`config.mk`:
```
export PLATFORM = asap7
export DESIGN_NAME = rr_arbiter8
export DESIGN_NICKNAME = d
export VERILOG_FILES = /design/src/rtl/rr_arbiter8.sv
export SDC_FILE = /design/constraint.sdc
export NUM_CORES = 1
export LEC_CHECK = 0
export ABC_CLOCK_PERIOD_IN_PS = 720
export BUFFER_PORTS_ARGS = -buffer_cell BUFx2_ASAP7_75t_R
export CORE_MARGIN = 3
export CORE_UTILIZATION = 60
export CORNER = WC
export DETAILED_ROUTE_END_ITERATION = 10
export PLACE_DENSITY = 0.9
export SLEW_MARGIN = 15
export SYNTH_ARGS = -nofsm -noshare
export SYNTH_HDL_FRONTEND = slang
export SYNTH_SLANG_ARGS = --single-unit
```
`constraint.sdc`:
```
# times in ps, capacitances in fF
create_clock -name clk -period 720 [get_ports clk]
set_input_delay 144 -clock clk [delete_from_list [all_inputs] [get_ports clk]]
set_output_delay 144 -clock clk [all_outputs]
set_load 1 [all_outputs]
```
`src/rtl/rr_arbiter8.sv`:
```
// -----------------------------------------------------------------------------
// rr_arbiter8
//
// Eight-requester round-robin arbiter with grant hold and optional timeout.
// A request seen while idle is granted on the next edge; the grant is then held
// until the owner pulses done, the owner drops its request, or the hold timer
// expires. Every grant is followed by at least one idle cycle, and the search
// pointer moves to owner+1 so that the last owner gets the lowest priority.
//
// The grant/grant_valid pair feeds an 8-to-3 one-hot encoder directly. grant
// is therefore always zero or one-hot, and grant_valid is always equal to
// |grant. Both are registered.
//
// Parameters:
//   TIMEOUT      maximum number of cycles a grant stays visible before a
//                forced release (0 disables the timeout)
//
// Ports:
//   clk          rising-edge clock
//   rst          synchronous reset, active-high
//   req[7:0]     request vector, bit i = requester i
//   done         single-cycle release pulse from the current owner
//   grant[7:0]   registered one-hot grant, all-zero when idle
//   grant_valid  high exactly when grant is non-zero
//   timeout_err  one-cycle pulse when the timer alone forced the release
//
// Handshake: req[i] is a level that requester i holds for as long as it wants
// the resource. A grant is only ever issued from IDLE, so a requester sees its
// grant bit rise one cycle after its request was sampled, and sees it fall one
// cycle after it raised done, dropped req, or hit the timeout. done is only
// looked at while a grant is held; in IDLE it has no effect.
// -----------------------------------------------------------------------------
module rr_arbiter8 #(
    parameter int TIMEOUT = 16
) (
    input  logic       clk,
    input  logic       rst,
    input  logic [7:0] req,
    input  logic       done,
    output logic [7:0] grant,
    output logic       grant_valid,
    output logic       timeout_err
);

    // Counter must hold values up to TIMEOUT, with at least one bit.
    localparam int CW = (TIMEOUT > 1) ? $clog2(TIMEOUT + 1) : 1;
    // Value of the counter during the last cycle a grant may be visible.
    localparam int TMO_LAST_INT = (TIMEOUT > 0) ? (TIMEOUT - 1) : 0;
    localparam logic [CW-1:0] TMO_LAST = CW'(TMO_LAST_INT);
    localparam logic [CW-1:0] CNT_MAX  = {CW{1'b1}};

    typedef enum logic {
        IDLE = 1'b0,
        HOLD = 1'b1
    } state_t;

    state_t          state_q;
    logic [7:0]      grant_q;
    logic            grant_valid_q;
    logic            timeout_err_q;
    logic [2:0]      ptr_q;
    logic [2:0]      owner_q;
    logic [CW-1:0]   cnt_q;

    // Arbitration result for the current cycle (only used in IDLE).
    logic            win_found_d;
    logic [2:0]      win_idx_d;
    logic [2:0]      scan_idx;

    // Release causes while holding a grant.
    logic            owner_req_d;
    logic            tmo_hit_d;
    logic            release_d;
    logic            tmo_only_d;
    logic [2:0]      ptr_next_d;

    // Scan ptr, ptr+1, ... wrapping mod 8; the first set bit wins. The 3-bit
    // add wraps naturally, so no explicit modulo is needed.
    always_comb begin
        win_found_d = 1'b0;
        win_idx_d   = 3'd0;
        scan_idx    = 3'd0;
        for (int i = 0; i < 8; i++) begin
            scan_idx = ptr_q + 3'(i);
            if (!win_found_d && req[scan_idx]) begin
                win_found_d = 1'b1;
                win_idx_d   = scan_idx;
            end
        end
    end

    always_comb begin
        owner_req_d = req[owner_q];
        tmo_hit_d   = (TIMEOUT != 0) && (cnt_q == TMO_LAST);
        release_d   = done || !owner_req_d || tmo_hit_d;
        // A timeout only counts as an error when nothing else released the
        // grant on the same edge.
        tmo_only_d  = tmo_hit_d && !done && owner_req_d;
        // owner 7 wraps to 0 through the 3-bit add.
        ptr_next_d  = owner_q + 3'd1;
    end

    always_ff @(posedge clk) begin
        if (rst) begin
            state_q       <= IDLE;
            grant_q       <= 8'h00;
            grant_valid_q <= 1'b0;
            timeout_err_q <= 1'b0;
            ptr_q         <= 3'd0;
            owner_q       <= 3'd0;
            cnt_q         <= '0;
        end else begin
            // timeout_err is a pulse; it is only raised on the release edge.
            timeout_err_q <= 1'b0;
            case (state_q)
                IDLE: begin
                    if (win_found_d) begin
                        grant_q       <= 8'b0000_0001 << win_idx_d;
                        grant_valid_q <= 1'b1;
                        owner_q       <= win_idx_d;
                        cnt_q         <= '0;
                        state_q       <= HOLD;
                    end else begin
                        grant_q       <= 8'h00;
                        grant_valid_q <= 1'b0;
                    end
                end
                HOLD: begin
                    if (release_d) begin
                        // Going through IDLE guarantees the idle gap before
                        // the next grant and defers arbitration one cycle.
                        grant_q       <= 8'h00;
                        grant_valid_q <= 1'b0;
                        timeout_err_q <= tmo_only_d;
                        ptr_q         <= ptr_next_d;
                        state_q       <= IDLE;
                    end else if (cnt_q != CNT_MAX) begin
                        // Saturate instead of wrapping (matters when the
                        // timeout is disabled).
                        cnt_q <= cnt_q + 1'b1;
                    end
                end
                default: begin
                    grant_q       <= 8'h00;
                    grant_valid_q <= 1'b0;
                    state_q       <= IDLE;
                end
            endcase
        end
    end

    assign grant       = grant_q;
    assign grant_valid = grant_valid_q;
    assign timeout_err = timeout_err_q;

endmodule

```
==> summary.md, run 1 <==
| Metric | Value |
|---|---|
| Clock latency on the worst-skew pair | `72 ps` |
| Post-synthesis average cell area | `0.118 sq um` |
| Clock sink count | `22` |
| Die width | `13.0 microns` |
| Row count | `25` |
| Drt via density | `7.77` |
| Yosys reg bits | `22` |
| Root Driver | `BUFx2` |
| Ys Warns | `1` |
| Max_cap viols | `0` |
| Reg2reg start | `ptr_q[1]` |
| Share of post-route cells with drive strength above 1 | `0.377` |
| Clock Path Buffers | `2` |
| Unrepaired setup endpoints after global routing | `false` |
| Final Slew Violations | `0` |
| Drt total wl | `577 microns` |
| Area grow syn2layout | `2.45%` |
| Antenna cells | `0` |
| Storage element area | `6.43 sq um` |
| WP data required | `794 ps` |
| Clock Power Share | `0.084` |
| Pre-CTS setup slack | `88.0 ps` |
| Share of the synthesized area in the top cell type | `0.215` |
| Initial Utilization | `0.629` |
| CP arrival | `720 ps` |
| Filler cell count in the final layout | `262` |
| Synth unique cells | `35` |
| Clock skew | `7.84 ps` |
| Net Switching | `71.7 uW` |
| Synth area leaders | `DFFHQNx1 22%, OA211x2 13%, NAND2x1 6.5%, OR3x1 4.7%, INVx1 4.4%` |
| Iteration-0 DRC Markers | `95` |
| Post-synthesis sequential area ratio | `0.215` |
| I/O Buffers | `20` |
| Worst R2R End | `grant[7]` |
| # DRC | `0` |
| Vias in the first global route | `1970` |
| LEAKAGE | `332 nW` |
| PnR worst setup slack | `74.6 ps` |
| CTS resizes | `0` |
| FFs w/ async S/R, synth | `0` |
| Gpl congestion | `0.557` |
| Top-count cell post-synth | `OA211x2` |
| Final instance area | `30.5 sq um` |
| Number of hold buffers added after CTS | `0` |
| Sw Ratio | `0.432` |
| PwrDens | `5450 mW/mm^2` |
| Synth cell count leaders | `34 x OA211x2, 30 x INVx1, 22 x DFFHQNx1, 22 x NAND2x1, 16 x OR3x1` |
| Worst r2r path cells | `9` |
| Non-Filler Instances | `302` |
| Global route overflow | `0` |
| Clock-pin slew on the worst setup and hold paths | `61 ps` |
| Slew HR | `0.495` |
| Setup violations, final | `0` |
| Final Util | `0.644` |
| Synth Instances | `253` |
| Synth Flop Type | `DFFHQNx1` |
| Core Box Area | `47.4 sq um` |
| Sequential Power Share | `0.277` |
| Final setup TNS | `0 ps` |
| Total number of vias | `2347` |
| Die area | `170 sq um` |
| CP Launch Type | `register` |
| Final Hold Slack | `91.3 ps` |
| Internal | `94.1 uW` |
| Overall power | `166 uW` |
| Wirelength per Cell | `1.91 microns` |
| Run status | `completed` |
| Area of the multi-input gates | `19.2 sq um` |
| Part of the power in combinational logic | `0.639` |
| Detail Route Antenna Nets | `0` |
| First-pass GRT wire length | `905 microns` |
| Crit-path max FO | `27` |
| Area leader, netlist | `DFFHQNx1` |
| FF-to-FF setup slack | `75 ps` |
| Largest net degree at the start of global routing | `28` |
| Hold WC Path Type | `in -> reg` |
| Num CTS Buffers | `3` |
| Max Clk Rate | `1550 MHz` |
| Post-Syn Area | `29.8 sq um` |
| Final hold vios | `0` |
| # IOs | `21` |
| HPWL Detailed | `475 microns` |
| Peak supply drop | `0.00121 V` |
| WHS Endpoint | `state_q` |
| Period minus WS final | `645 ps` |
| Setup bufs post-CTS | `0` |
| H-tree levels | `1` |
| Placed instance area | `30.2 sq um` |
| Die height | `13.0 microns` |
| Final Cycle Share | `0.896` |
| Nets | `264` |
| First-pass DRT Iterations | `4` |
| WS Path Type | `reg -> reg` |
| All-Layer GR Usage | `0.0400` |
| Syn Nets | `264` |
| Hold Crit Start | `rst` |
| Worst Hold Depth | `2` |
| CTS tree | `done` |
| Worst slew pin tran | `162 ps` |
| Placed cells | `298` |
| CP endpoint kind | `register` |
-- cell usage in the layout (no fill, tap or decap), drive strengths merged, types with 5 or more instances in the layout --
master   n
AO21     9
BUF     26
OR3     17
AND3     5
AND4     6
NOR2     8
OAI21    7
OA21    10
NAND2   22
NOR3     6
OA211   34
DFFHQN  22
AO32     9
INV     32
OR2      6
XNOR2    5
-- layer usage --
| metal | routed length [microns] | GRT usage | part of all wire |
|---|---|---|---|
| M6 | 0 | 0 | 0 |
| M7 | 0 | 0 | 0 |
| M3 | 284 | 0.0804 | 0.49 |
| M4 | 61 | 0.0114 | 0.11 |
| M5 | 28 | 0.0130 | 0.049 |
| M2 | 203 | 0.0875 | 0.35 |
-- layout make-up --
| class | instances | area share |
|---|---|---|
| Inverter | 32 | 0.0468 |
| Timing Repair Buffer | 22 | 0.0549 |
| Clock buffer | 4 | 0.0110 |
| Multi-Input combinational cell | 172 | 0.629 |
| Sequential cell | 22 | 0.211 |
| Tap cell | 50 | 0.0478 |
-- registers in the layout, summed over array words and instances (netlist names) --
register     flops
state_q          1
grant            8
ptr_q            3
grant_valid      1
timeout_err      1
owner_q          3
cnt_q            5
-- how the worst max path moves through the flow --
stage | start | endpoint
floorplan | ptr_q[1] | owner_q[0]
global placement | ptr_q[1] | owner_q[0]
detailed placement | ptr_q[1] | grant[7]
CTS | ptr_q[1] | grant[7]
global route | ptr_q[1] | grant[7]
finish | ptr_q[1] | grant[7]
-- power by group through the flow --
stage,logic (mW),clock network [mW],registers (mW)
after floorplan,0.107,0,0.0417
after global placement,0.105,0,0.0471
after detailed placement,0.105,0,0.0472
after CTS,0.106,0.0140,0.0459
after global routing,0.111,0.0151,0.0465
final,0.106,0.0140,0.0460
-- worst max-delay path, cell delays in order (launching register included) --
cell and delay (ps):
DFFHQNx2 170, BUFx6f 62, NAND2x1 24, OA211x2 54
OR3x1 40, AND4x2 75, AND5x2 68, OR2x2 53
NOR3x1 41, AO32x1 57
-- cell families after synthesis --
family	Yosys count	share of synthesized area
buf+inv	59	0.140
compound gates	83	0.332
xor+xnor	8	0.0436
flops	22	0.215
simple gates	81	0.269
Power figures use the tool's default switching activity.
==> run 2: changes to the inputs <==
--- a/config.mk
+++ b/config.mk
@@ -7,8 +7,10 @@
 export LEC_CHECK = 0
 export ABC_CLOCK_PERIOD_IN_PS = 720
 export BUFFER_PORTS_ARGS = -buffer_cell BUFx2_ASAP7_75t_R
+export CELL_PAD_IN_SITES_DETAIL_PLACEMENT = 0
+export CELL_PAD_IN_SITES_GLOBAL_PLACEMENT = 1
 export CORE_MARGIN = 3
-export CORE_UTILIZATION = 60
+export CORE_UTILIZATION = 47
 export CORNER = WC
 export DETAILED_ROUTE_END_ITERATION = 10
 export PLACE_DENSITY = 0.9
==> run 2 against run 1 <==
  * Clock-buffer cell count unchanged
  * Clock power hardly changed
  * Setup slack worse by 6.5 ps
  * Critical endpoint is now owner_q[0]
==> summary.md, run 2 (same netlist as run 1, synthesis figures left out) <==
| Metric | Value |
|---|---|
| Run status | `completed` |
| Period minus WS final | `652 ps` |
| Iteration-0 DRC Markers | `114` |
| Unrepaired setup endpoints after global routing | `false` |
| Wirelength per Cell | `1.89 microns` |
| Most frequent cells in the layout | `34 x OA211x2, 30 x INVx1, 25 x BUFx2` |
| Slew HR | `0.471` |
| Buf+Inv Stages, Crit Path | `1` |
| CP arrival | `703 ps` |
| WP data required | `771 ps` |
| HPWL Detailed | `477 microns` |
| Vias in the first global route | `2040` |
| CTS tree | `done` |
| Drt via density | `7.30` |
| Filler cell count in the final layout | `321` |
| Clock Path Buffers | `2` |
| CP endpoint kind | `register` |
| Hold WC Path Type | `in -> reg` |
| Worst slew pin tran | `169 ps` |
| All-Layer GR Usage | `0.0355` |
| Area grow syn2layout | `3.28%` |
| Gpl congestion | `0.561` |
| FF-to-FF setup slack | `68 ps` |
| Largest net degree at the start of global routing | `28` |
| WHS Endpoint | `state_q` |
| Max_cap viols | `0` |
| Peak supply drop | `0.00103 V` |
| I/O Buffers | `20` |
| Crit path cell chain | `BUFx6f > NAND2x1 > OA211x2 > OR3x1 > AND4x2 > AND5x1 > OR4x1 > OA21x2 > OA211x2` |
| Commonest non-fill, non-tap cell in the layout | `OA211x2` |
| Final Hold Slack | `93.5 ps` |
| Worst r2r path cells | `9` |
| First-pass GRT wire length | `935 microns` |
| Clock sink count | `22` |
| Initial Utilization | `0.500` |
| First-pass DRT Iterations | `4` |
| Crit-path slowest cell | `DFFHQNx2` |
| Antenna cells | `0` |
| Clock skew | `6.43 ps` |
| CTS resizes | `0` |
| CP delay by family, top | `simple AND/OR/NAND/NOR gates` |
| Setup bufs post-CTS | `0` |
| CP peak stage delay | `171 ps` |
| Clock-pin slew on the worst setup and hold paths | `58 ps` |
| Num CTS Buffers | `3` |
| Max reg flops | `8` |
| Die area | `195 sq um` |
| Pre-CTS setup slack | `86.1 ps` |
| Setup violations, final | `0` |
| Die width | `14.0 microns` |
| Share of post-route cells with drive strength above 1 | `0.379` |
| Clock latency on the worst-skew pair | `71 ps` |
| Hold Crit Start | `rst` |
| Worst Hold Depth | `2` |
| Max Clk Rate | `1530 MHz` |
| Placed cells | `305` |
| Reg2reg start | `ptr_q[1]` |
| Most used cell along the critical path | `OA211x2` |
| Die height | `14.0 microns` |
| Core Box Area | `59.6 sq um` |
| Detail Route Antenna Nets | `0` |
| Drt total wl | `584 microns` |
| CP Launch Type | `register` |
| Overall power | `166 uW` |
| WS Path Type | `reg -> reg` |
| # IOs | `21` |
| Number of hold buffers added after CTS | `0` |
| Final Cycle Share | `0.905` |
| Non-Filler Instances | `309` |
| Worst R2R End | `owner_q[0]` |
| PnR worst setup slack | `68.1 ps` |
| Global route overflow | `0` |
| Final setup TNS | `0 ps` |
| Root Driver | `BUFx2` |
| Nets | `265` |
| Final hold vios | `0` |
| Crit-path max FO | `27` |
| LEAKAGE | `333 nW` |
| H-tree levels | `1` |
| # DRC | `0` |
| Final Slew Violations | `0` |
| PwrDens | `5400 mW/mm^2` |
| Row count | `28` |
| Total number of vias | `2257` |
==> run 2: cell types whose count changed in the layout (fill, tap and decap cells not counted), sizes merged <==
cell / delta
BUF: +1
==> run 2: metal layers <==
layer	wire [microns]	vias up	part of all wire	global-route usage
M1	-	905	-	-
M2	220	1172	0.38	0.0793
M3	291	156	0.50	0.0693
M4	54	24	0.092	0.0117
M5	18	0	0.031	0.0109
M6	0	0	0	0
M7	0	-	0	0
==> run 2: layout make-up <==
| class | instances | area (sq um) | area share |
|---|---|---|---|
| sequential | 22 | 6.43 | 0.209 |
| multi-input combinational | 172 | 19.2 | 0.624 |
| tap | 56 | 1.63 | 0.0531 |
| timing repair buffer | 23 | 1.75 | 0.0569 |
| clock buffer | 4 | 0.335 | 0.0109 |
| inverter | 32 | 1.43 | 0.0464 |
==> run 2: power breakdown <==
| group | switching, mW | internal (mW) |
|---|---|---|
| clock network | 0.00858 | 0.00533 |
| registers | 0.00816 | 0.0375 |
| logic | 0.0547 | 0.0515 |
==> run 2: worst max path at each step <==
stage	startpoint	end	slack, ps	depth (start not counted)
floorplan	ptr_q[1]	owner_q[0]	151	10
global placement	ptr_q[1]	owner_q[0]	91	9
detailed placement	ptr_q[1]	owner_q[0]	86	9
CTS	ptr_q[1]	owner_q[0]	77	9
global route	ptr_q[1]	grant[3]	54	9
finish	ptr_q[1]	owner_q[0]	68	9
==> run 2: through the flow <==
stage / util / instance area (sq um)
2_1_floorplan: - / 29.8
3_3_place_gp: 0.511 / 30.4
3_5_place_dp: 0.511 / 30.4
4_1_cts: 0.516 / 30.8
5_1_grt: 0.516 / 30.8
6_report: 0.516 / 30.8
==> run 3: changes to the inputs <==
--- a/config.mk
+++ b/config.mk
@@ -13,8 +13,9 @@
 export CORE_UTILIZATION = 47
 export CORNER = WC
 export DETAILED_ROUTE_END_ITERATION = 10
+export GPL_TIMING_DRIVEN = 0
 export PLACE_DENSITY = 0.9
-export SLEW_MARGIN = 15
+export SLEW_MARGIN = 20
 export SYNTH_ARGS = -nofsm -noshare
 export SYNTH_HDL_FRONTEND = slang
 export SYNTH_SLANG_ARGS = --single-unit
==> run 3 against run 2 <==
  * Via count up 1.9%
  * Critical path depth up 1
  * Sequential share of layout area down 1.5 points
  * Fmax up 7.1%
  * Critical path type unchanged
  * Largest power group unchanged
==> summary.md, run 3 (same netlist as run 1, synthesis figures left out) <==
| Metric | Value |
|---|---|
| CTS tree | `done` |
| Gpl congestion | `0.580` |
| Die area | `195 sq um` |
| Die height | `14.0 microns` |
| Internal | `103 uW` |
| FF-to-FF setup slack | `111 ps` |
| H-tree levels | `1` |
| Max_cap viols | `0` |
| Clock latency on the worst-skew pair | `71 ps` |
| Sequential Power Share | `0.230` |
| Hold Crit Start | `rst` |
| Area grow syn2layout | `11.3%` |
| Vias in the first global route | `2062` |
| Non-Filler Instances | `332` |
| Drt via density | `6.93` |
| LEAKAGE | `397 nW` |
| Worst r2r path cells | `10` |
| Net Switching | `74.1 uW` |
| Clock-pin slew on the worst setup and hold paths | `58 ps` |
| Detail Route Antenna Nets | `0` |
| Grt M3 use | `0.0709` |
| # IOs | `21` |
| Clock Power Share | `0.078` |
| WHS Endpoint | `state_q` |
| All-Layer GR Usage | `0.0368` |
| Final setup TNS | `0 ps` |
| First-pass GRT wire length | `970 microns` |
| WP data required | `774 ps` |
| Commonest non-fill, non-tap cell in the layout | `BUFx2` |
| Iteration-0 DRC Markers | `49` |
| M2 WL | `250 microns` |
| I/O Buffers | `19` |
| Unrepaired setup endpoints after global routing | `false` |
| Final Slew Violations | `0` |
| Total number of vias | `2301` |
| Final instance area | `33.1 sq um` |
| Most frequent cells in the layout | `35 x BUFx2, 34 x OA211x2, 30 x INVx1` |
| Placed cells | `328` |
| CP arrival | `663 ps` |
| Period minus WS final | `609 ps` |
| M3 WL | `297 microns` |
| Setup bufs post-CTS | `0` |
| Max Clk Rate | `1640 MHz` |
| Antenna cells | `0` |
| Run status | `completed` |
| Hold WC Path Type | `in -> reg` |
| M4 routed WL | `37 microns` |
| Peak-usage layer in the global routing report | `M2` |
| WS Path Type | `reg -> reg` |
| Part of the power in combinational logic | `0.692` |
| Worst Hold Depth | `2` |
| Wirelength per Cell | `1.82 microns` |
| Final hold vios | `0` |
| CP Launch Type | `register` |
| Root Driver | `BUFx2` |
| HPWL Detailed | `502 microns` |
| Row count | `28` |
| Crit-path max FO | `10` |
| M4 Track Usage GR | `0.0109` |
| Largest net degree at the start of global routing | `13` |
| Placed instance area | `32.8 sq um` |
| Die width | `14.0 microns` |
| Initial Utilization | `0.500` |
| Worst slew pin tran | `97.9 ps` |
| Nets | `288` |
| Global route overflow | `0` |
| Setup violations, final | `0` |
| First-pass DRT Iterations | `4` |
| M2 usage | `0.0868` |
| CP endpoint kind | `register` |
| Max reg flops | `8` |
| Drt total wl | `604 microns` |
| PwrDens | `5350 mW/mm^2` |
| Num CTS Buffers | `3` |
| Clock sink count | `22` |
| # DRC | `0` |
| Clock Path Buffers | `2` |
| Core Box Area | `59.6 sq um` |
| Sw Ratio | `0.418` |
| Peak supply drop | `0.00131 V` |
| CTS resizes | `0` |
| Share of post-route cells with drive strength above 1 | `0.428` |
| Worst R2R End | `owner_q[0]` |
| Slew HR | `0.694` |
| Reg2reg start | `ptr_q[1]` |
| Number of hold buffers added after CTS | `0` |
| Final Cycle Share | `0.845` |
| Clock skew | `6.71 ps` |
run 3: cell types whose count changed in the layout (fill, tap and decap cells not counted), sizes merged:
cell and change:
BUF +23
run 3: layout make-up:
cell class	instances	area, sq um
multi-input cells	172	19.2
well taps	56	1.63
clock buffers	4	0.335
repair buffers	19	1.39
fillers	358	26.5
flip-flops and latches	22	6.42
plain buffers	27	2.76
inverters	32	1.43
run 3: power groups by stage:
| stage | Combinational (mW) | Clock (mW) | Sequential, mW |
|---|---|---|---|
| after CTS | 0.123 | 0.0141 | 0.0409 |
| after floorplan | 0.107 | 0 | 0.0417 |
| final | 0.123 | 0.0138 | 0.0408 |
| after global placement | 0.122 | 0 | 0.0421 |
| after detailed placement | 0.122 | 0 | 0.0421 |
| after global routing | 0.129 | 0.0148 | 0.0412 |
run 3: metrics by stage:
stage / hold WS [ps] / utilization / worst slack (ps) / total power [mW]
2_1_floorplan: 91.0 / - / 151 / 0.149
3_3_place_gp: 95.0 / 0.550 / 96.0 / 0.164
3_5_place_dp: 96.8 / 0.550 / 95.4 / 0.164
4_1_cts: 92.9 / 0.556 / 115 / 0.178
5_1_grt: 91.4 / 0.556 / 91.3 / 0.185
6_report: 93.2 / 0.556 / 111 / 0.177
run 3: per-layer routing:
layer / vias up / part of all wire
M2: 1243 / 0.41
M1: 952 / -
M3: 84 / 0.49
M5: 2 / 0.031
M6: 0 / 0
M4: 20 / 0.061
M7: - / 0
run 3: critical path, cell delays in order, from the launching register on:
cell and delay (ps):
DFFHQNx1 110, BUFx12f 44, NOR2x1 33, XNOR2x1 52, OR3x2 52, AND4x2 74
AND5x1 70, OR4x1 39, OA21x2 45, OA211x2 45, BUFx6f 23
run 3: how the worst max path moves through the flow:
stage | startpoint | to | cells past startpoint
6_report | ptr_q[1] | owner_q[0] | 10
5_1_grt | ptr_q[1] | grant[7] | 10
4_1_cts | ptr_q[1] | grant[7] | 11
3_5_place_dp | req[0] | grant[7] | 11
3_3_place_gp | req[0] | grant[5] | 11
2_1_floorplan | ptr_q[1] | owner_q[0] | 10
